Note: the PDK is modified. The flow below ran on IHP SG13G2 with a modified .lib file, in which the cells' delays, pin capacitances and power were randomly rescaled. The results are therefore not those of the original IHP SG13G2. The other PDK files (.lef, .gds, wire RC) are unchanged.

**src/rtl/cam_ctrl.sv**
```systemverilog
// cam_ctrl: single-requester sequencer for a read/write/search CAM array.
// Optional hit/miss counters are compiled in when CAM_CTRL_STATS_EN is defined.
module cam_ctrl #(
  parameter int ARRAY_WIDTH_LOG2 = 5,
  parameter int ARRAY_SIZE_LOG2  = 5,
  localparam int DATA_W = 2 ** ARRAY_WIDTH_LOG2,
  localparam int IDX_W  = ARRAY_SIZE_LOG2
) (
  input  logic              clk,
  input  logic              reset_i,
  // command channel
  input  logic              req_valid_i,
  output logic              req_ready_o,
  input  logic [1:0]        req_op_i,
  input  logic [IDX_W-1:0]  req_index_i,
  input  logic [DATA_W-1:0] req_data_i,
  // response channel
  output logic              rsp_valid_o,
  input  logic              rsp_ready_i,
  output logic              rsp_hit_o,
  output logic [IDX_W-1:0]  rsp_index_o,
  output logic [DATA_W-1:0] rsp_data_o,
  output logic              rsp_evict_o,
  output logic              rsp_err_o,
  output logic              full_o,
  // CAM datapath
  output logic              cam_read_o,
  output logic [IDX_W-1:0]  cam_read_index_o,
  output logic              cam_write_o,
  output logic [IDX_W-1:0]  cam_write_index_o,
  output logic [DATA_W-1:0] cam_write_data_o,
  output logic              cam_search_o,
  output logic [DATA_W-1:0] cam_search_data_o,
  input  logic              cam_read_valid_i,
  input  logic [DATA_W-1:0] cam_read_value_i,
  input  logic              cam_search_valid_i,
  input  logic [IDX_W-1:0]  cam_search_index_i
`ifdef CAM_CTRL_STATS_EN
  ,
  input  logic              stat_clr_i,
  output logic [15:0]       stat_hits_o,
  output logic [15:0]       stat_misses_o
`endif
);

  localparam logic [1:0] ST_IDLE  = 2'd0;
  localparam logic [1:0] ST_ISSUE = 2'd1;
  localparam logic [1:0] ST_WRITE = 2'd2;
  localparam logic [1:0] ST_RESP  = 2'd3;

  localparam logic [1:0] OP_READ   = 2'b00;
  localparam logic [1:0] OP_SEARCH = 2'b01;
  localparam logic [1:0] OP_INSERT = 2'b10;

  localparam logic [IDX_W:0] SLOTS = {1'b1, {IDX_W{1'b0}}};

  logic [1:0]        state_reg, state_next;
  logic [1:0]        op_reg, op_next;
  logic [IDX_W-1:0]  idx_reg, idx_next;
  logic [DATA_W-1:0] key_reg, key_next;

  logic              rsp_hit_reg, rsp_hit_next;
  logic [IDX_W-1:0]  rsp_index_reg, rsp_index_next;
  logic [DATA_W-1:0] rsp_data_reg, rsp_data_next;
  logic              rsp_evict_reg, rsp_evict_next;
  logic              rsp_err_reg, rsp_err_next;

  logic [IDX_W-1:0]  alloc_ptr_reg, alloc_ptr_next;
  logic [IDX_W:0]    alloc_cnt_reg, alloc_cnt_next;
  logic              full;

  logic [DATA_W-1:0] read_gated;
  logic              is_search_op;

  assign full         = (alloc_cnt_reg == SLOTS);
  assign is_search_op = (op_reg == OP_SEARCH) || (op_reg == OP_INSERT);

  // A read of an invalid entry must report zero data, whatever the array holds.
  genvar gi;
  generate
    for (gi = 0; gi < DATA_W; gi++) begin : g_read_gate
      assign read_gated[gi] = cam_read_value_i[gi] & cam_read_valid_i;
    end
  endgenerate

  always_comb begin
    state_next     = state_reg;
    op_next        = op_reg;
    idx_next       = idx_reg;
    key_next       = key_reg;
    rsp_hit_next   = rsp_hit_reg;
    rsp_index_next = rsp_index_reg;
    rsp_data_next  = rsp_data_reg;
    rsp_evict_next = rsp_evict_reg;
    rsp_err_next   = rsp_err_reg;
    alloc_ptr_next = alloc_ptr_reg;
    alloc_cnt_next = alloc_cnt_reg;

    case (state_reg)
      ST_IDLE: begin
        if (req_valid_i) begin
          op_next    = req_op_i;
          idx_next   = req_index_i;
          key_next   = req_data_i;
          state_next = ST_ISSUE;
        end
      end

      ST_ISSUE: begin
        rsp_hit_next   = 1'b0;
        rsp_index_next = '0;
        rsp_data_next  = '0;
        rsp_evict_next = 1'b0;
        rsp_err_next   = 1'b0;
        state_next     = ST_RESP;
        case (op_reg)
          OP_READ: begin
            rsp_hit_next   = cam_read_valid_i;
            rsp_data_next  = read_gated;
            rsp_index_next = idx_reg;
          end
          OP_SEARCH: begin
            if (cam_search_valid_i) begin
              rsp_hit_next   = 1'b1;
              rsp_index_next = cam_search_index_i;
            end
          end
          OP_INSERT: begin
            // Lookup-or-allocate: a hit returns the existing slot untouched.
            if (cam_search_valid_i) begin
              rsp_hit_next   = 1'b1;
              rsp_index_next = cam_search_index_i;
            end else begin
              state_next = ST_WRITE;
            end
          end
          default: begin
            rsp_err_next = 1'b1;
          end
        endcase
      end

      ST_WRITE: begin
        rsp_hit_next   = 1'b0;
        rsp_index_next = alloc_ptr_reg;
        rsp_data_next  = '0;
        rsp_evict_next = full;
        rsp_err_next   = 1'b0;
        // Pointer wraps naturally, giving oldest-first replacement once full.
        alloc_ptr_next = alloc_ptr_reg + IDX_W'(1);
        if (!full) begin
          alloc_cnt_next = alloc_cnt_reg + (IDX_W + 1)'(1);
        end
        state_next = ST_RESP;
      end

      ST_RESP: begin
        if (rsp_ready_i) begin
          state_next = ST_IDLE;
        end
      end

      default: begin
        state_next = ST_IDLE;
      end
    endcase
  end

  always_ff @(posedge clk) begin
    if (reset_i) begin
      state_reg     <= ST_IDLE;
      op_reg        <= OP_READ;
      idx_reg       <= '0;
      key_reg       <= '0;
      rsp_hit_reg   <= 1'b0;
      rsp_index_reg <= '0;
      rsp_data_reg  <= '0;
      rsp_evict_reg <= 1'b0;
      rsp_err_reg   <= 1'b0;
      alloc_ptr_reg <= '0;
      alloc_cnt_reg <= '0;
    end else begin
      state_reg     <= state_next;
      op_reg        <= op_next;
      idx_reg       <= idx_next;
      key_reg       <= key_next;
      rsp_hit_reg   <= rsp_hit_next;
      rsp_index_reg <= rsp_index_next;
      rsp_data_reg  <= rsp_data_next;
      rsp_evict_reg <= rsp_evict_next;
      rsp_err_reg   <= rsp_err_next;
      alloc_ptr_reg <= alloc_ptr_next;
      alloc_cnt_reg <= alloc_cnt_next;
    end
  end

  // Strobes decode straight from registered state, so each lasts one cycle.
  assign req_ready_o       = (state_reg == ST_IDLE);
  assign rsp_valid_o       = (state_reg == ST_RESP);
  assign rsp_hit_o         = rsp_hit_reg;
  assign rsp_index_o       = rsp_index_reg;
  assign rsp_data_o        = rsp_data_reg;
  assign rsp_evict_o       = rsp_evict_reg;
  assign rsp_err_o         = rsp_err_reg;
  assign full_o            = full;

  assign cam_read_o        = (state_reg == ST_ISSUE) && (op_reg == OP_READ);
  assign cam_read_index_o  = idx_reg;
  assign cam_search_o      = (state_reg == ST_ISSUE) && is_search_op;
  assign cam_search_data_o = key_reg;
  assign cam_write_o       = (state_reg == ST_WRITE);
  assign cam_write_index_o = alloc_ptr_reg;
  assign cam_write_data_o  = key_reg;

`ifdef CAM_CTRL_STATS_EN
  logic [15:0] stat_hits_reg;
  logic [15:0] stat_misses_reg;

  // A clear beats a same-cycle increment; both counters stick at all-ones.
  always_ff @(posedge clk) begin
    if (reset_i || stat_clr_i) begin
      stat_hits_reg   <= '0;
      stat_misses_reg <= '0;
    end else if (cam_search_o) begin
      if (cam_search_valid_i) begin
        if (stat_hits_reg != 16'hFFFF) begin
          stat_hits_reg <= stat_hits_reg + 16'd1;
        end
      end else begin
        if (stat_misses_reg != 16'hFFFF) begin
          stat_misses_reg <= stat_misses_reg + 16'd1;
        end
      end
    end
  end

  assign stat_hits_o   = stat_hits_reg;
  assign stat_misses_o = stat_misses_reg;
`endif

endmodule

```
**config.mk**
```make
export PLATFORM = ihp-sg13g2
export DESIGN_NAME = cam_ctrl
export DESIGN_NICKNAME = d
export VERILOG_FILES = /design/src/rtl/cam_ctrl.sv
export SDC_FILE = /design/constraint.sdc
export NUM_CORES = 1
export LEC_CHECK = 0
export BUFFER_PORTS_ARGS = -buffer_cell sg13g2_buf_2
export CAP_MARGIN = 15
export CORE_UTILIZATION = 35
export DETAILED_ROUTE_END_ITERATION = 16
export LIB_FILES = /design/modified/sg13g2_stdcell_typ_1p20V_25C.lib
export PLACE_DENSITY = 0.66
export SETUP_SLACK_MARGIN = 0.5
export SLEW_MARGIN = 40
export SYNTH_ARGS = -nofsm -noshare
export SYNTH_HDL_FRONTEND = slang
export SYNTH_SLANG_ARGS = --single-unit
```
**constraint.sdc**
```tcl
create_clock -name clk -period 2.9 [get_ports clk]
set_input_delay 0.435 -clock clk [delete_from_list [all_inputs] [get_ports clk]]
set_output_delay 0.435 -clock clk [all_outputs]
set_load 0.05 [all_outputs]
```
**ihp-sg13g2_excerpts/config.mk**
```make
# Excerpt of ihp-sg13g2/config.mk
# The design's config.mk overrides what is set with ?=.
export DONT_USE_CELLS += \
sg13g2_lgcp_1 \
sg13g2_sighold \
sg13g2_slgcp_1 \
sg13g2_dfrbp_2
export IO_PLACER_V ?= Metal2
export IO_PLACER_H ?= Metal3
export MIN_ROUTING_LAYER    ?= Metal2
export MAX_ROUTING_LAYER    ?= Metal5
```
**ihp-sg13g2_excerpts/tech.lef**
```lef
# Excerpt of ihp-sg13g2/lef/sg13g2_tech.lef
LAYER Metal1
  TYPE ROUTING ;
  DIRECTION HORIZONTAL ;
  PITCH 0.42 ;
  WIDTH 0.16 ;
END Metal1
LAYER Metal2
  TYPE ROUTING ;
  DIRECTION VERTICAL ;
  PITCH 0.48 ;
  WIDTH 0.20 ;
END Metal2
LAYER Metal3
  TYPE ROUTING ;
  DIRECTION HORIZONTAL ;
  PITCH 0.42 ;
  WIDTH 0.20 ;
END Metal3
LAYER Metal4
  TYPE ROUTING ;
  DIRECTION VERTICAL ;
  PITCH 0.48 ;
  WIDTH 0.20 ;
END Metal4
LAYER Metal5
  TYPE ROUTING ;
  DIRECTION HORIZONTAL ;
  PITCH 0.42 ;
  WIDTH 0.20 ;
END Metal5
# Excerpt of ihp-sg13g2/lef/sg13g2_stdcell.lef
SITE CoreSite
  CLASS CORE ;
  SIZE 0.48 BY 3.78 ;
END CoreSite
```
**ihp-sg13g2_excerpts/setRC.tcl**
```tcl
# Excerpt of ihp-sg13g2/setRC.tcl
# Resistance in kohm and capacitance in pF, per um of wire. Final timing uses extracted values instead.
set_layer_rc -layer Metal2 -resistance 2.53519E-03 -capacitance 1.69121E-04
set_layer_rc -layer Metal3 -resistance 1.54329E-03 -capacitance 1.82832E-04
set_layer_rc -layer Metal4 -resistance 6.31424E-04 -capacitance 1.66454E-04
set_layer_rc -layer Metal5 -resistance 6.84051E-04 -capacitance 8.57431E-05
set_wire_rc -signal -resistance 2.07259E-03 -capacitance 1.73072E-04
set_wire_rc -clock -resistance 2.48603E-03 -capacitance 1.44812E-04
```
**ihp-sg13g2_excerpts/modified/cells.lib**
```liberty
/* Modified .lib (not the original IHP SG13G2 values) */
/* An excerpt, not the whole library; the values are the modified ones that the flow read. It holds,
   for a selection of cell families, the type with the most total area after synthesis (run 1). Some
   cells of the worst setup path after layout (run 1) are included. Some of that path's arcs have
   their delay table, with only the index points near the path's slews and loads. Further tables are
   examples, with their first few index points only. Other cells, attributes and tables are omitted.
   */
/* /design/modified/sg13g2_stdcell_typ_1p20V_25C.lib (modified) */
library (sg13g2_stdcell_typ_1p20V_25C) {
  delay_model : table_lookup;
  capacitive_load_unit (1,pf);
  leakage_power_unit : "1pW";
  time_unit : "1ns";
  voltage_unit : "1V";
  nom_voltage : 1.2;
  power_lut_template (POWER_7x7ds1) {
    variable_1 : input_transition_time;
    variable_2 : total_output_net_capacitance;
  }
  lu_table_template (TIMING_DELAY_7x7ds1) {
    variable_1 : input_net_transition;
    variable_2 : total_output_net_capacitance;
  }
  power_lut_template (passive_POWER_7x1ds1) {
    variable_1 : input_transition_time;
  }
  cell (sg13g2_a21oi_1) {
    area : 9.072;
    cell_leakage_power : 101.885;
    pin (Y) {
      direction : "output";
      function : "!((A1*A2)+B1)";
      max_capacitance : 0.3;
      timing () {
        related_pin : "A1";
        timing_sense : negative_unate;
        timing_type : combinational;
        cell_rise (TIMING_DELAY_7x7ds1) {
          index_1 ("0.0186, 0.0966, 0.174");
          index_2 ("0.001, 0.0234");
          values ( \
            "0.0666125, 0.253758", \
            "0.10316, 0.29985", \
            "0.123166, 0.338602" \
          );
        }
      }
      internal_power () {
        related_pin : "B1";
        rise_power (POWER_7x7ds1) {
          index_1 ("0.0186, 0.0966");
          index_2 ("0.001, 0.0234, 0.039");
          values ( \
            "0.00260164, 0.00312072, 0.00307284", \
            "0.00253268, 0.00283201, 0.00288773" \
          );
        }
      }
    }
    pin (A1) {
      direction : "input";
      capacitance : 0.002381;
    }
    pin (A2) {
      direction : "input";
      capacitance : 0.0024091;
    }
    pin (B1) {
      direction : "input";
      capacitance : 0.00227385;
    }
  }
  cell (sg13g2_and2_1) {
    area : 9.072;
    cell_leakage_power : 77.0616;
    pin (X) {
      direction : "output";
      function : "(A*B)";
      max_capacitance : 0.3;
      timing () {
        related_pin : "A";
        timing_sense : positive_unate;
        timing_type : combinational;
        cell_rise (TIMING_DELAY_7x7ds1) {
          index_1 ("0.0186, 0.0966");
          index_2 ("0.001, 0.0234, 0.039");
          values ( \
            "0.0921535, 0.187764, 0.248511", \
            "0.136897, 0.233861, 0.294502" \
          );
        }
      }
    }
    pin (A) {
      direction : "input";
      capacitance : 0.00236458;
    }
    pin (B) {
      direction : "input";
      capacitance : 0.00235859;
    }
  }
  cell (sg13g2_buf_1) {
    area : 7.2576;
    cell_leakage_power : 103.698;
    pin (X) {
      direction : "output";
      function : "A";
      max_capacitance : 0.3;
      timing () {
        related_pin : "A";
        timing_sense : positive_unate;
        timing_type : combinational;
        cell_rise (TIMING_DELAY_7x7ds1) {
          index_1 ("0.0186, 0.0966");
          index_2 ("0.0234, 0.039, 0.0648");
          values ( \
            "0.154522, 0.212914, 0.309297", \
            "0.199966, 0.258453, 0.354685" \
          );
        }
      }
    }
    pin (A) {
      direction : "input";
      capacitance : 0.00165227;
    }
  }
  cell (sg13g2_buf_2) {
    area : 9.072;
    pin (X) {
      direction : "output";
      function : "A";
      max_capacitance : 0.6;
      timing () {
        related_pin : "A";
        timing_sense : positive_unate;
        timing_type : combinational;
        cell_rise (TIMING_DELAY_7x7ds1) {
          index_1 ("0.0966, 0.174, 0.3294, 0.6408");
          index_2 ("0.0468, 0.078");
          values ( \
            "0.220729, 0.27931", \
            "0.255175, 0.313845", \
            "0.307821, 0.365536", \
            "0.385584, 0.442693" \
          );
        }
      }
    }
    pin (A) {
      direction : "input";
      capacitance : 0.00191206;
    }
  }
  cell (sg13g2_dfrbpq_1) {
    area : 48.9888;
    cell_leakage_power : 362.466;
    pin (Q) {
      direction : "output";
      function : "IQ";
      max_capacitance : 0.3;
      timing () {
        related_pin : "CLK";
        timing_sense : non_unate;
        timing_type : rising_edge;
        cell_rise (TIMING_DELAY_7x7ds1) {
          index_1 ("0.0186, 0.0966");
          index_2 ("0.001, 0.0234");
          values ( \
            "0.140681, 0.1994", \
            "0.174495, 0.233732" \
          );
        }
      }
    }
    pin (CLK) {
      direction : "input";
      capacitance : 0.00238192;
      internal_power () {
        rise_power (passive_POWER_7x1ds1) {
          index_1 ("0.0186, 0.0966");
          values ( \
            "0.019111, 0.0184427" \
          );
        }
      }
    }
    pin (D) {
      direction : "input";
      capacitance : 0.00122087;
    }
    pin (RESET_B) {
      direction : "input";
      capacitance : 0.00437453;
    }
    ff (IQ,IQN) {
      clear : "RESET_B'";
      clocked_on : "CLK";
      next_state : "D";
    }
  }
  cell (sg13g2_inv_1) {
    area : 5.4432;
    cell_leakage_power : 42.2121;
    pin (Y) {
      direction : "output";
      function : "!(A)";
      max_capacitance : 0.3;
    }
    pin (A) {
      direction : "input";
      capacitance : 0.00229396;
    }
  }
  cell (sg13g2_inv_2) {
    area : 7.2576;
    pin (Y) {
      direction : "output";
      function : "!(A)";
      max_capacitance : 0.6;
      timing () {
        related_pin : "A";
        timing_sense : negative_unate;
        timing_type : combinational;
        cell_rise (TIMING_DELAY_7x7ds1) {
          index_1 ("0.0966, 0.174");
          index_2 ("0.001, 0.0468");
          values ( \
            "0.024911, 0.0937698", \
            "0.0305816, 0.118478" \
          );
        }
      }
    }
    pin (A) {
      direction : "input";
      capacitance : 0.0045399;
    }
  }
  cell (sg13g2_mux2_1) {
    area : 18.144;
    cell_leakage_power : 128.096;
    pin (X) {
      direction : "output";
      function : "(!S*A0)+(S*A1)";
      max_capacitance : 0.3;
      timing () {
        related_pin : "A0";
        timing_sense : positive_unate;
        timing_type : combinational;
        cell_rise (TIMING_DELAY_7x7ds1) {
          index_1 ("0.0186, 0.0966, 0.174");
          index_2 ("0.001, 0.0234, 0.039");
          values ( \
            "0.0972031, 0.184091, 0.238706", \
            "0.140898, 0.228195, 0.282929", \
            "0.170631, 0.259027, 0.313937" \
          );
        }
      }
    }
    pin (A0) {
      direction : "input";
      capacitance : 0.00278055;
    }
    pin (A1) {
      direction : "input";
      capacitance : 0.00288461;
    }
    pin (S) {
      direction : "input";
      capacitance : 0.00505031;
    }
  }
  cell (sg13g2_nand2_1) {
    area : 7.2576;
    cell_leakage_power : 86.1203;
    pin (Y) {
      direction : "output";
      function : "!(A*B)";
      max_capacitance : 0.3;
      internal_power () {
        related_pin : "B";
        rise_power (POWER_7x7ds1) {
          index_1 ("0.0186, 0.0966, 0.174");
          index_2 ("0.001, 0.0234");
          values ( \
            "0.00201406, 0.00216639", \
            "0.00185655, 0.00202584", \
            "0.00197667, 0.00196217" \
          );
        }
      }
    }
    pin (A) {
      direction : "input";
      capacitance : 0.00213559;
    }
    pin (B) {
      direction : "input";
      capacitance : 0.00220381;
    }
  }
  cell (sg13g2_nand2b_1) {
    area : 9.072;
    pin (Y) {
      direction : "output";
      function : "!(!A_N*B)";
      max_capacitance : 0.3;
      timing () {
        related_pin : "B";
        timing_sense : negative_unate;
        timing_type : combinational;
        cell_fall (TIMING_DELAY_7x7ds1) {
          index_1 ("0.0186, 0.0966, 0.174");
          index_2 ("0.001, 0.0234");
          values ( \
            "0.0435337, 0.152382", \
            "0.0703445, 0.193161", \
            "0.0867398, 0.228656" \
          );
        }
      }
    }
    pin (A_N) {
      direction : "input";
      capacitance : 0.00165921;
    }
    pin (B) {
      direction : "input";
      capacitance : 0.00223877;
    }
  }
  cell (sg13g2_nor2_1) {
    area : 7.2576;
    cell_leakage_power : 63.0219;
    pin (Y) {
      direction : "output";
      function : "!(A+B)";
      max_capacitance : 0.3;
      timing () {
        related_pin : "A";
        timing_sense : negative_unate;
        timing_type : combinational;
        cell_rise (TIMING_DELAY_7x7ds1) {
          index_1 ("0.0186, 0.0966, 0.174");
          index_2 ("0.001, 0.0234, 0.039");
          values ( \
            "0.0599855, 0.247271, 0.375655", \
            "0.0938232, 0.291777, 0.420593", \
            "0.112209, 0.33061, 0.461069" \
          );
        }
      }
    }
    pin (A) {
      direction : "input";
      capacitance : 0.00255417;
    }
    pin (B) {
      direction : "input";
      capacitance : 0.00245201;
    }
  }
  cell (sg13g2_o21ai_1) {
    area : 9.072;
    cell_leakage_power : 82.316;
    pin (Y) {
      direction : "output";
      function : "!((A1+A2)*B1)";
      max_capacitance : 0.3;
      timing () {
        related_pin : "A1";
        timing_sense : negative_unate;
        timing_type : combinational;
        cell_rise (TIMING_DELAY_7x7ds1) {
          index_1 ("0.0186, 0.0966, 0.174");
          index_2 ("0.001, 0.0234, 0.039");
          values ( \
            "0.0574837, 0.192319, 0.284646", \
            "0.0819995, 0.220188, 0.312758", \
            "0.0979402, 0.244038, 0.336947" \
          );
        }
      }
    }
    pin (A1) {
      direction : "input";
      capacitance : 0.00320297;
    }
    pin (A2) {
      direction : "input";
      capacitance : 0.00317357;
    }
    pin (B1) {
      direction : "input";
      capacitance : 0.00304915;
    }
  }
  cell (sg13g2_or3_1) {
    area : 12.7008;
    cell_leakage_power : 117.046;
    pin (X) {
      direction : "output";
      function : "(A+B+C)";
      max_capacitance : 0.3;
      timing () {
        related_pin : "A";
        timing_sense : positive_unate;
        timing_type : combinational;
        cell_rise (TIMING_DELAY_7x7ds1) {
          index_1 ("0.0186, 0.0966, 0.174");
          index_2 ("0.001, 0.0234, 0.039");
          values ( \
            "0.0658475, 0.134841, 0.179425", \
            "0.107551, 0.176947, 0.22149", \
            "0.135904, 0.206413, 0.250918" \
          );
        }
      }
    }
    pin (A) {
      direction : "input";
      capacitance : 0.00225698;
    }
    pin (B) {
      direction : "input";
      capacitance : 0.00219904;
    }
    pin (C) {
      direction : "input";
      capacitance : 0.00209068;
    }
  }
  cell (sg13g2_tiehi) {
    area : 7.2576;
    cell_leakage_power : 55.1628;
    pin (L_HI) {
      direction : "output";
      function : "1";
    }
  }
  cell (sg13g2_xor2_1) {
    area : 14.5152;
    cell_leakage_power : 136.765;
    pin (X) {
      direction : "output";
      function : "(A^B)";
      max_capacitance : 0.3;
      timing () {
        related_pin : "A";
        timing_sense : non_unate;
        timing_type : combinational;
        cell_rise (TIMING_DELAY_7x7ds1) {
          index_1 ("0.0186, 0.0966, 0.174");
          index_2 ("0.001, 0.0234, 0.039");
          values ( \
            "0.0440446, 0.143, 0.210775", \
            "0.0655047, 0.167825, 0.23582", \
            "0.0786375, 0.188723, 0.257287" \
          );
        }
      }
    }
    pin (A) {
      direction : "input";
      capacitance : 0.00603253;
    }
    pin (B) {
      direction : "input";
      capacitance : 0.00539239;
    }
  }
}
```
The following results are with the modified .lib, not the original.
* Use of the excerpt's cells after synthesis (run 1) *
instances and area
  cell type                      count  total area (µm²)
  dfrbpq_1                       92     4507.0
  nand2_1                        89     645.9
  a21oi_1                        51     462.7
  nor2_1                         47     341.1
  buf_1                          46     333.8
  xor2_1                         9      130.6
  and2_1                         8      72.6
  buf_2                          6      54.4
  mux2_1                         2      36.3
  nand2b_1                       4      36.3
  o21ai_1                        4      36.3
  inv_1                          6      32.7
  or3_1                          1      12.7
  inv_2                          1      7.3
  tiehi                          1      7.3
  types not in the excerpt (15)  78     1085.6
  all cells                      445    7802.5

* Slew, load and delay along the final worst setup path (run 1) *
With extracted wires. A load is pins plus wire; the timer also models wire resistance, so a delay can differ from the table's value at that load.

launch
  kind = register to output
  clock arrival at the launching flip-flop = 0.3543 ns

arcs
  cell type  timing arc  transitions   wire delay to the input (ns)  input transition (ns)  output load (pF)  arc delay (ns)
  dfrbpq_1   CLK -> Q    rise -> rise  0.0000                        0.0364                 0.0219            0.2031
  buf_1      A -> X      rise -> rise  0.0003                        0.0864                 0.0246            0.1984
  nand2b_1   B -> Y      rise -> fall  0.0003                        0.1429                 0.0213            0.2018
  inv_2      A -> Y      fall -> rise  0.0001                        0.1684                 0.0304            0.0854
  buf_1      A -> X      rise -> rise  0.0003                        0.0726                 0.0364            0.2343
  buf_2      A -> X      rise -> rise  0.0004                        0.2060                 0.0581            0.2862

end of the path
  data arrival time = 1.5663 ns
  data required time = 2.4650 ns
  path slack = 0.8987 ns

The following results are with the modified .lib, not the original.
==> flow_summary.ini, run 1 <==
[power]
p_leak_nw = 711.4
p_sw_share_pct = 12.31
power_frac_seq_pct = 62.6
p_comb_share_pct = 8.6
ir_drop_mv = 24.48
power_density_nw_per_um2 = 471.5
intPower_mw = 4.376
clkPwrFrac_pct = 28.8
p_switching_mw = 0.6144

[layout]
final_layout_size_suffix_gt1_share_pct = 30.74
diodes = 0
area_growth_pct = 35.64
final_nets = 812
nFillCells = 1335

[floorplan]
ioPinCount = 202
rows = 39
die_width_um = 184.3
start_util_pct = 35.57
num_tap_cells = 0
fp.dieH_um = 184.3
fp.coreArea_um2 = 21940
dieArea_um2 = 33970

[worst_setup_path]
slowest_stage = buf_2
crit_arrival_ns = 1.57
criticalPathCategory = reg -> out
cp_max_fo = 8
crit_chain = buf_1 > nand2b_1 > inv_2 > buf_1 > buf_2
critPathCaptureType = output port
slowest_delay_ns = 0.29
start_kind = flip-flop
cp_common_cell = buf_1
path_buf_inv = 4
crit_family = buffers and inverters
cp_data_required_time_ns = 2.47

[yosys]
synthFlopType = dfrbpq_1
avgSynthCellArea_um2 = 17.54
synth-seq-area-share_pct = 57.76
synth.distinct_cells = 30
synth.area.top_cells = dfrbpq_1 (58%), nand2_1 (8.3%), a21oi_1 (5.9%)
synth_comb_area_leader = simple AND/OR/NAND/NOR gates
synth_xor_area_share_pct = 1.860
yosys_register_bits = 92
synth_top_area_share_pct = 57.76
yosys_warnings = 1
synth_most_common_cell = dfrbpq_1
synthesis.instances = 445
netlist_top_cells_count = dfrbpq_1 (92), nand2_1 (89), a21oi_1 (51), nor2_1 (47), buf_1 (46)
syn_area_um2 = 7804
synth_top_area_cell = dfrbpq_1
synth_compound_area_share_pct = 12.10
yosys.area_share.simple_pct = 17.60
synthMuxAreaShare_pct = 0.4651

[drt]
viasPerCell = 5.128
via_count = 3754
post-route-drc-count = 0
wire_per_inst_um = 25.39
postRouteAntennaNets = 0
first_iter_violations = 244
drtPass1Iterations = 4
drt_wl_total_um = 18590

[sta]
worstMarginPinSlew_ns = 0.4178
finClkSkew_ns = 0.005804
drv_fanout = 1
min_period_ns = 2.001
slew-limit-headroom_pct = 83.34
grt_setup_unrepaired = false
hold_violations = 0
timing.final.crit_share_pct = 69.01
final_max_slew_viol_count = 0
tns_ns = 0
setup_viol = 0
hold_ws_ns = 0.2825
fmax_mhz = 499.7

[clock_network]
cts_buffers = 17
cts_setup_buffers = 0
cts_resized = 0
cts.clk_slew.worst_paths_ns = 0.04
htree_levels = 4
cts.hold.buffers_added = 0
root_buffer = buf_8
insertion_delay_ns = 0.36
cts_buffer_depth = 2
cts_tree = built
clock_sinks = 92

[global_route]
overflow = 0
grt_pass1_wl_um = 27860
grt_pass1_vias = 3799
grt_use_total_pct = 7.335
grt_max_degree = 17
antenna_found_initial = 0

[outcome]
violations = max-fanout violations
status = finished with violations

[hold_path]
hold_class = in -> reg

[run]
max_cap_violations = 0

[placement]
port_buffers = 201
dp_hpwl_um = 15480
place.gp.congestion = 0.4892
worst reg2reg max path: cells and delay by family, from the launching register on:
kind / cells / stage delay [ns]
AND/OR/NAND/NOR: 3 / 0.51
buffers and inverters: 3 / 0.72
AO/OA/AOI/OAI: 1 / 0.15
flip-flops: 1 / 0.20
layout by cell type (no fill, tap or decap), drive strengths merged, types with 5 or more instances in the layout:
cell	n
buf	256
dfrbpq	92
tiehi	92
nand2	89
nor2	52
a21oi	51
a22oi	33
inv	11
xor2	9
and2	8
a221oi	6
nor3	5
nand3	5
cell type report:
class	instances	area, um2	area share, %
clock buffer	17	749.3	7.079
timing repair buffer	239	2099	19.83
inverter	7	39.92	0.3771
clock inverter	4	21.77	0.2057
sequential	92	4507	42.58
tie	92	667.7	6.308
multi-input combinational	281	2500	23.62
worst paths after layout:
kind,slack (ns),from,to,cells after the start
worst max-delay path,0.90,state_reg[1],cam_write_o,5
worst min register to register,0.30,cam_search_data_o[7],cam_search_data_o[7],2
worst min-delay path,0.28,rsp_ready_i,state_reg[0],2
worst max register to register,1.20,state_reg[1],rsp_data_o[14],7
power groups by stage:
stage          clock (mW)  sequential [mW]  combinational, mW
2_1_floorplan           0             3.24              0.236
5_1_grt              1.51             3.13              0.460
3_5_place_dp            0             3.16              0.428
6_report             1.44             3.12              0.428
4_1_cts              1.47             3.12              0.429
3_3_place_gp            0             3.16              0.423
metal layers:
layer   GRT usage (%)  wire (um)  up-vias
Metal5              0          0        -
Metal4         0.1854        600        0
Metal1              -          -     2018
Metal2          21.79      11600     1653
Metal3          8.876       6388       83
logic make-up after synthesis:
logic type	count (synthesis)
muxes	2
buffers and inverters	71
and+or+nand+nor	175
AOI/OAI and AO/OA	94
DFF	92
other	1
xor gates and xnor gates	10
stage by stage:
stage               cell area (um2)  instances  total power [mW]  setup slack (ns)  util (%)
finish                        10590        732             4.991            0.8987     48.25
global route                  10590        732             5.103            0.7580     48.25
CTS                           10590        732             5.021            0.8785     48.25
detailed placement             9814        711             3.588             1.185     44.74
global placement               9814        711             3.581             1.249     44.74
floorplan                      8464        536             3.473            0.9996         -
(Power assumes the default switching activity.)
==> inputs of run 2 (changes only) <==
Settings changed: ABC_AREA set to 1.
Clock period 2.9 ns to 2 ns, I/O delays scaled along.
The following results are with the modified .lib, not the original.
==> run 2 against run 1 <==
The run still ends with max-fanout violations unresolved. Count of clock-buffer cells in the layout unchanged. Clock skew about the same. Final area up 6.6%. Combinational power is 120% higher. Sequential share of layout area down 2.6 points. Highest routed layer unchanged.
==> flow_summary.ini, run 2 <==
[sta]
hold_violations = 0
final_max_slew_viol_count = 0
slew-limit-headroom_pct = 90.56
setup_viol = 0
timing.final.crit_share_pct = 70.18
drv_fanout = 1
finClkSkew_ns = 0.006259
worstMarginPinSlew_ns = 0.2368
tns_ns = 0
grt_setup_unrepaired = false
final.setup.worst_slack_ns = 0.5963
fmax_mhz = 712.4
min_period_ns = 1.404

[layout]
diodes = 0
final_nets = 957
area_growth_pct = 36.59
final_cell_mix = buf_2 (200), inv_1 (152), nand2_1 (102)
instances_no_fill = 877
final_common_cell = buf_2
post-route-util_pct = 48.74
final_layout_size_suffix_gt1_share_pct = 26.00

[floorplan]
ioPinCount = 202
num_tap_cells = 0
dieArea_um2 = 35580
start_util_pct = 35.68
die_width_um = 188.6
fp.coreArea_um2 = 23150
fp.dieH_um = 188.6
rows = 40

[yosys]
synth.area.top_cells = dfrbpq_1 (55%), o21ai_1 (10%), inv_1 (9.8%)
syn_area_um2 = 8261
yosys_register_bits = 92
avgSynthCellArea_um2 = 14.27
synth.distinct_cells = 22
synthFlopType = dfrbpq_1
yosys_warnings = 1
synth_most_common_cell = inv_1
synthesis.instances = 579
netlist_top_cells_count = inv_1 (148), nand2_1 (102), dfrbpq_1 (92), o21ai_1 (92), a21oi_1 (41)
synth-seq-area-share_pct = 54.56
synth_top_area_cell = dfrbpq_1
synth_top_area_share_pct = 54.56

[worst_setup_path]
start_kind = flip-flop
crit_family = simple AND/OR/NAND/NOR gates
critPathCaptureType = output port
cp_max_fo = 5
slowest_delay_ns = 0.24
slowest_stage = buf_4
cp_data_required_time_ns = 1.70
crit_chain = nand2_2 > nor2_2 > buf_4
crit_arrival_ns = 1.10
path_buf_inv = 1
criticalPathCategory = reg -> out
r2r_slack_ns = 0.70

[power]
p_comb_share_pct = 12.4
power_density_nw_per_um2 = 683.2
p_switching_mw = 1.126
p_leak_nw = 746.2
power_frac_seq_pct = 60.5
intPower_mw = 6.582
clkPwrFrac_pct = 27.0
total_power_mw = 7.709
p_sw_share_pct = 14.61
ir_drop_mv = 6.307

[drt]
drtPass1Iterations = 4
postRouteAntennaNets = 0
first_iter_violations = 169
wire_per_inst_um = 20.56
wl_metal3_um = 8061
viasPerCell = 4.461
wl_metal2_um = 9712
metal4WireLength_um = 255
via_count = 3912
drt_wl_total_um = 18030
post-route-drc-count = 0

[clock_network]
cts_buffers = 17
clock_sinks = 92
htree_levels = 4
cts_setup_buffers = 0
root_buffer = buf_8
insertion_delay_ns = 0.36
cts.hold.buffers_added = 0
cts_buffer_depth = 2
cts_resized = 0
cts_tree = built
cts.clk_slew.worst_paths_ns = 0.04

[run]
max_cap_violations = 0

[global_route]
antenna_found_initial = 0
grt_use_total_pct = 6.918
grt_pass1_vias = 4164
grt_pass1_wl_um = 27530
grt_max_degree = 17
overflow = 0

[placement]
dp_hpwl_um = 15150
place.gp.congestion = 0.6094
dp.cells = 856
place_ws_ns = 0.6225
port_buffers = 201

[hold_path]
hold_class = in -> reg

[outcome]
status = finished with violations
violations = max-fanout violations
==> run 2: changes by cell type in the layout (fill, tap and decap cells not counted), moves of 6 or more <==
| cell | delta |
|---|---|
| and2_1 | -8 |
| nand2b_1 | +7 |
| inv_1 | +142 |
| xor2_1 | -8 |
| a22oi_1 | -33 |
| nand2_1 | +13 |
| o21ai_1 | +88 |
| nor2_1 | -45 |
| a221oi_1 | -6 |
| nand3_1 | +9 |
| a21oi_1 | -10 |
==> run 2: per-layer routing <==
metal / vias to the layer above / share of wire, % / GRT usage (%)
Metal5: - / 0 / 0
Metal4: 0 / 1.4 / 0
Metal3: 23 / 45 / 11.40
Metal2: 1600 / 54 / 16.86
Metal1: 2289 / - / -
==> run 2: path summary, 6_finish.rpt <==
kind / cells past startpoint / endpoint / start
setup / recovery: 3 / cam_read_o / state_reg[0]
hold / removal: 3 / cam_search_data_o[1] / req_data_i[1]
setup reg to reg: 10 / rsp_data_o[17] / state_reg[0]
hold reg to reg: 2 / cam_search_data_o[10] / cam_search_data_o[10]
==> run 2: layout make-up <==
cell class	count	area [um2]
clock inverter	4	21.77
clock buffer	17	749.3
tie	92	667.7
fill	1407	11870
multi-input combinational	277	2362
timing repair buffer	244	2141
inverter	151	834.6
sequential	92	4507
==> run 2: cells by family (layout without fill, tap and decap cells) <==
logic type	after synthesis	count (layout)	synth area share [%]
simple gates	139	139	13.18
compound gates	136	136	15.07
other cells	1	92	0.08785
flops	92	92	54.56
buf+inv	209	416	16.76
xor+xnor	2	2	0.3514
==> run 2: through the flow <==
stage / hold slack (ns) / cell area [um2]
after floorplan: 0.2611 / 8921
after global placement: 0.2640 / 10510
after detailed placement: 0.2688 / 10510
after CTS: 0.1282 / 11280
after global routing: 0.1231 / 11280
final: 0.1531 / 11280
==> run 2: worst register-to-register path, delay by kind of cell (launching register included) <==
| family | cells | stage delay (ns) |
|---|---|---|
| and+or+nand+nor | 4 | 0.36 |
| DFF | 1 | 0.21 |
| buffers and inverters | 5 | 0.59 |
| AOI/OAI and AO/OA | 1 | 0.05 |
==> run 2: power by group through the flow <==
stage          combinational [mW]  sequential [mW]  clock, mW
5_1_grt                      1.03             4.68       2.21
3_5_place_dp                0.962             4.72          0
6_report                    0.959             4.67       2.08
4_1_cts                     0.965             4.67       2.14
3_3_place_gp                0.961             4.72          0
2_1_floorplan               0.471             4.91          0
==> inputs of run 3 (changes only) <==
Clock period 2 ns to 1.5 ns, I/O delays scaled along.
The following results are with the modified .lib, not the original.
==> run 3 against run 2 <==
The flow still finishes with violations (max-fanout violations). Non-clock buffer count up 51. Final area up 21%. Hold slack worse by 0.074 ns. Sequential share of layout area down 6.9 points. Power up 45%. Critical path type is now reg -> reg.
==> flow_summary.ini, run 3 (synthesis results as in run 2) <==
[drt]
drtPass1Iterations = 4
post-route-drc-count = 0
wire_per_inst_um = 21.88
drt_wl_total_um = 20550
via_count = 4337
postRouteAntennaNets = 0
first_iter_violations = 180
viasPerCell = 4.619

[worst_setup_path]
start_kind = flip-flop
cp_common_cell = buf_1
critPathCaptureType = flip-flop
crit_arrival_ns = 1.45
slowest_stage = dfrbpq_2
slowest_delay_ns = 0.18
crit_family = buffers and inverters
criticalPathCategory = reg -> reg
cp_max_fo = 4
crit_chain = nor2_2 > buf_1 > buf_1 > buf_1 > buf_1 > buf_1 > buf_1 > nand2b_1 > nand3_1 > nand2_1 > nand2_1 > inv_1
path_buf_inv = 7
cp_data_required_time_ns = 1.76

[floorplan]
die_width_um = 188.6
rows = 40
fp.coreArea_um2 = 23150
num_tap_cells = 0
dieArea_um2 = 35580
ioPinCount = 202
fp.dieH_um = 188.6
start_util_pct = 35.68

[sta]
final_max_slew_viol_count = 0
tns_ns = 0
min_period_ns = 1.189
grt_setup_unrepaired = true
fmax_mhz = 841.2
finClkSkew_ns = 0.006567
slew-limit-headroom_pct = 90.02
final.setup.worst_slack_ns = 0.3112
setup_viol = 0
worstMarginPinSlew_ns = 0.2503
timing.final.crit_share_pct = 79.25
hold_violations = 0
drv_fanout = 1

[power]
p_leak_nw = 656.3
ir_drop_mv = 15.22
power_density_nw_per_um2 = 820.8

[layout]
final_common_cell = inv_1
final_nets = 1008
diodes = 0
final_cell_mix = inv_1 (147), buf_2 (121), o21ai_1 (92), tiehi (92), dfrbpq_1 (87)
area_growth_pct = 65.28
final_layout_size_suffix_gt1_share_pct = 36.10

[clock_network]
insertion_delay_ns = 0.36
htree_levels = 4
clock_sinks = 92
cts.hold.buffers_added = 0
root_buffer = buf_8
cts.clk_slew.worst_paths_ns = 0.04
cts_buffers = 17
cts_tree = built
cts_buffer_depth = 2

[placement]
place.gp.congestion = 0.5207
dp_hpwl_um = 15460
port_buffers = 201
place_ws_ns = 0.2747

[global_route]
grt_use_total_pct = 7.350
grt_pass1_vias = 4437
grt_pass1_wl_um = 29630
grt_max_degree = 17
antenna_found_initial = 0
overflow = 0

[outcome]
violations = max-fanout violations
status = finished with violations

[hold_path]
hold_class = in -> reg

[run]
max_cap_violations = 0
-- run 3: cell types whose count changed in the layout (fill, tap and decap cells not counted), moves of 23 or more --
cell     before  now
a21oi_2       0   23
buf_4         1   64
nand2_1     102   74
a21oi_1      41   18
nand2_2       4   32
buf_8         1   51
buf_2       200  121
-- run 3: worst paths after layout --
kind,start,endpoint,slack (ns),cells after the start
hold reg to reg,cam_search_data_o[0],cam_search_data_o[0],0.27,2
setup / recovery,state_reg[1],state_reg[0],0.31,12
setup reg to reg,state_reg[1],state_reg[0],0.31,12
hold / removal,req_data_i[10],cam_search_data_o[10],0.08,3
-- run 3: where the power goes --
group / internal (mW) / switching, mW / total [mW]
Combinational: 1.12 / 0.929 / 2.05
Clock: 2.27 / 0.642 / 2.92
Sequential: 6.16 / 0.0847 / 6.24
Total: 9.55 / 1.66 / 11.2
-- run 3: stage by stage --
| step | instance area [um2] | utilization (%) | hold WS (ns) | instances | power [mW] |
|---|---|---|---|---|---|
| floorplan | 9232 | - | 0.2611 | 670 | 7.283 |
| global placement | 10620 | 45.89 | 0.2610 | 855 | 7.595 |
| detailed placement | 10620 | 45.89 | 0.2655 | 855 | 7.603 |
| CTS | 12670 | 54.73 | 0.05614 | 932 | 10.94 |
| global route | 13650 | 58.97 | 0.05188 | 939 | 11.47 |
| finish | 13650 | 58.97 | 0.07947 | 939 | 11.21 |
-- run 3: worst min-delay path, cell delays in order --
cell and delay [ns]:
buf_2 0.08, o21ai_1 0.07, a21oi_1 0.04
-- run 3: metal layers --
layer   GRT usage [%]  vias up  wire length, um
Metal5              0        -                5
Metal4         0.4020        3              434
Metal3          10.05       67             7387
Metal2          20.20     1860            12720
Metal1              -     2407                -
-- run 3: area by class of cell --
cell class / instances / area, um2
clock inverters: 4 / 21.77
fillers: 1284 / 9498
inverters: 151 / 847.3
repair buffers: 295 / 4175
flip-flops and latches: 92 / 4516
multi-input cells: 277 / 2596
clock buffers: 28 / 829.2
tie cells: 92 / 667.7
-- run 3: what timing repair did --
| item | 4_1_cts | 5_1_grt |
|---|---|---|
| gates resized for setup | 126 | 143 |
| endpoints found under the setup margin | 88 | 185 |
| endpoints found under the hold margin | 0 | 0 |
| pin swaps | 13 | 25 |
| setup buffers | 45 | 7 |
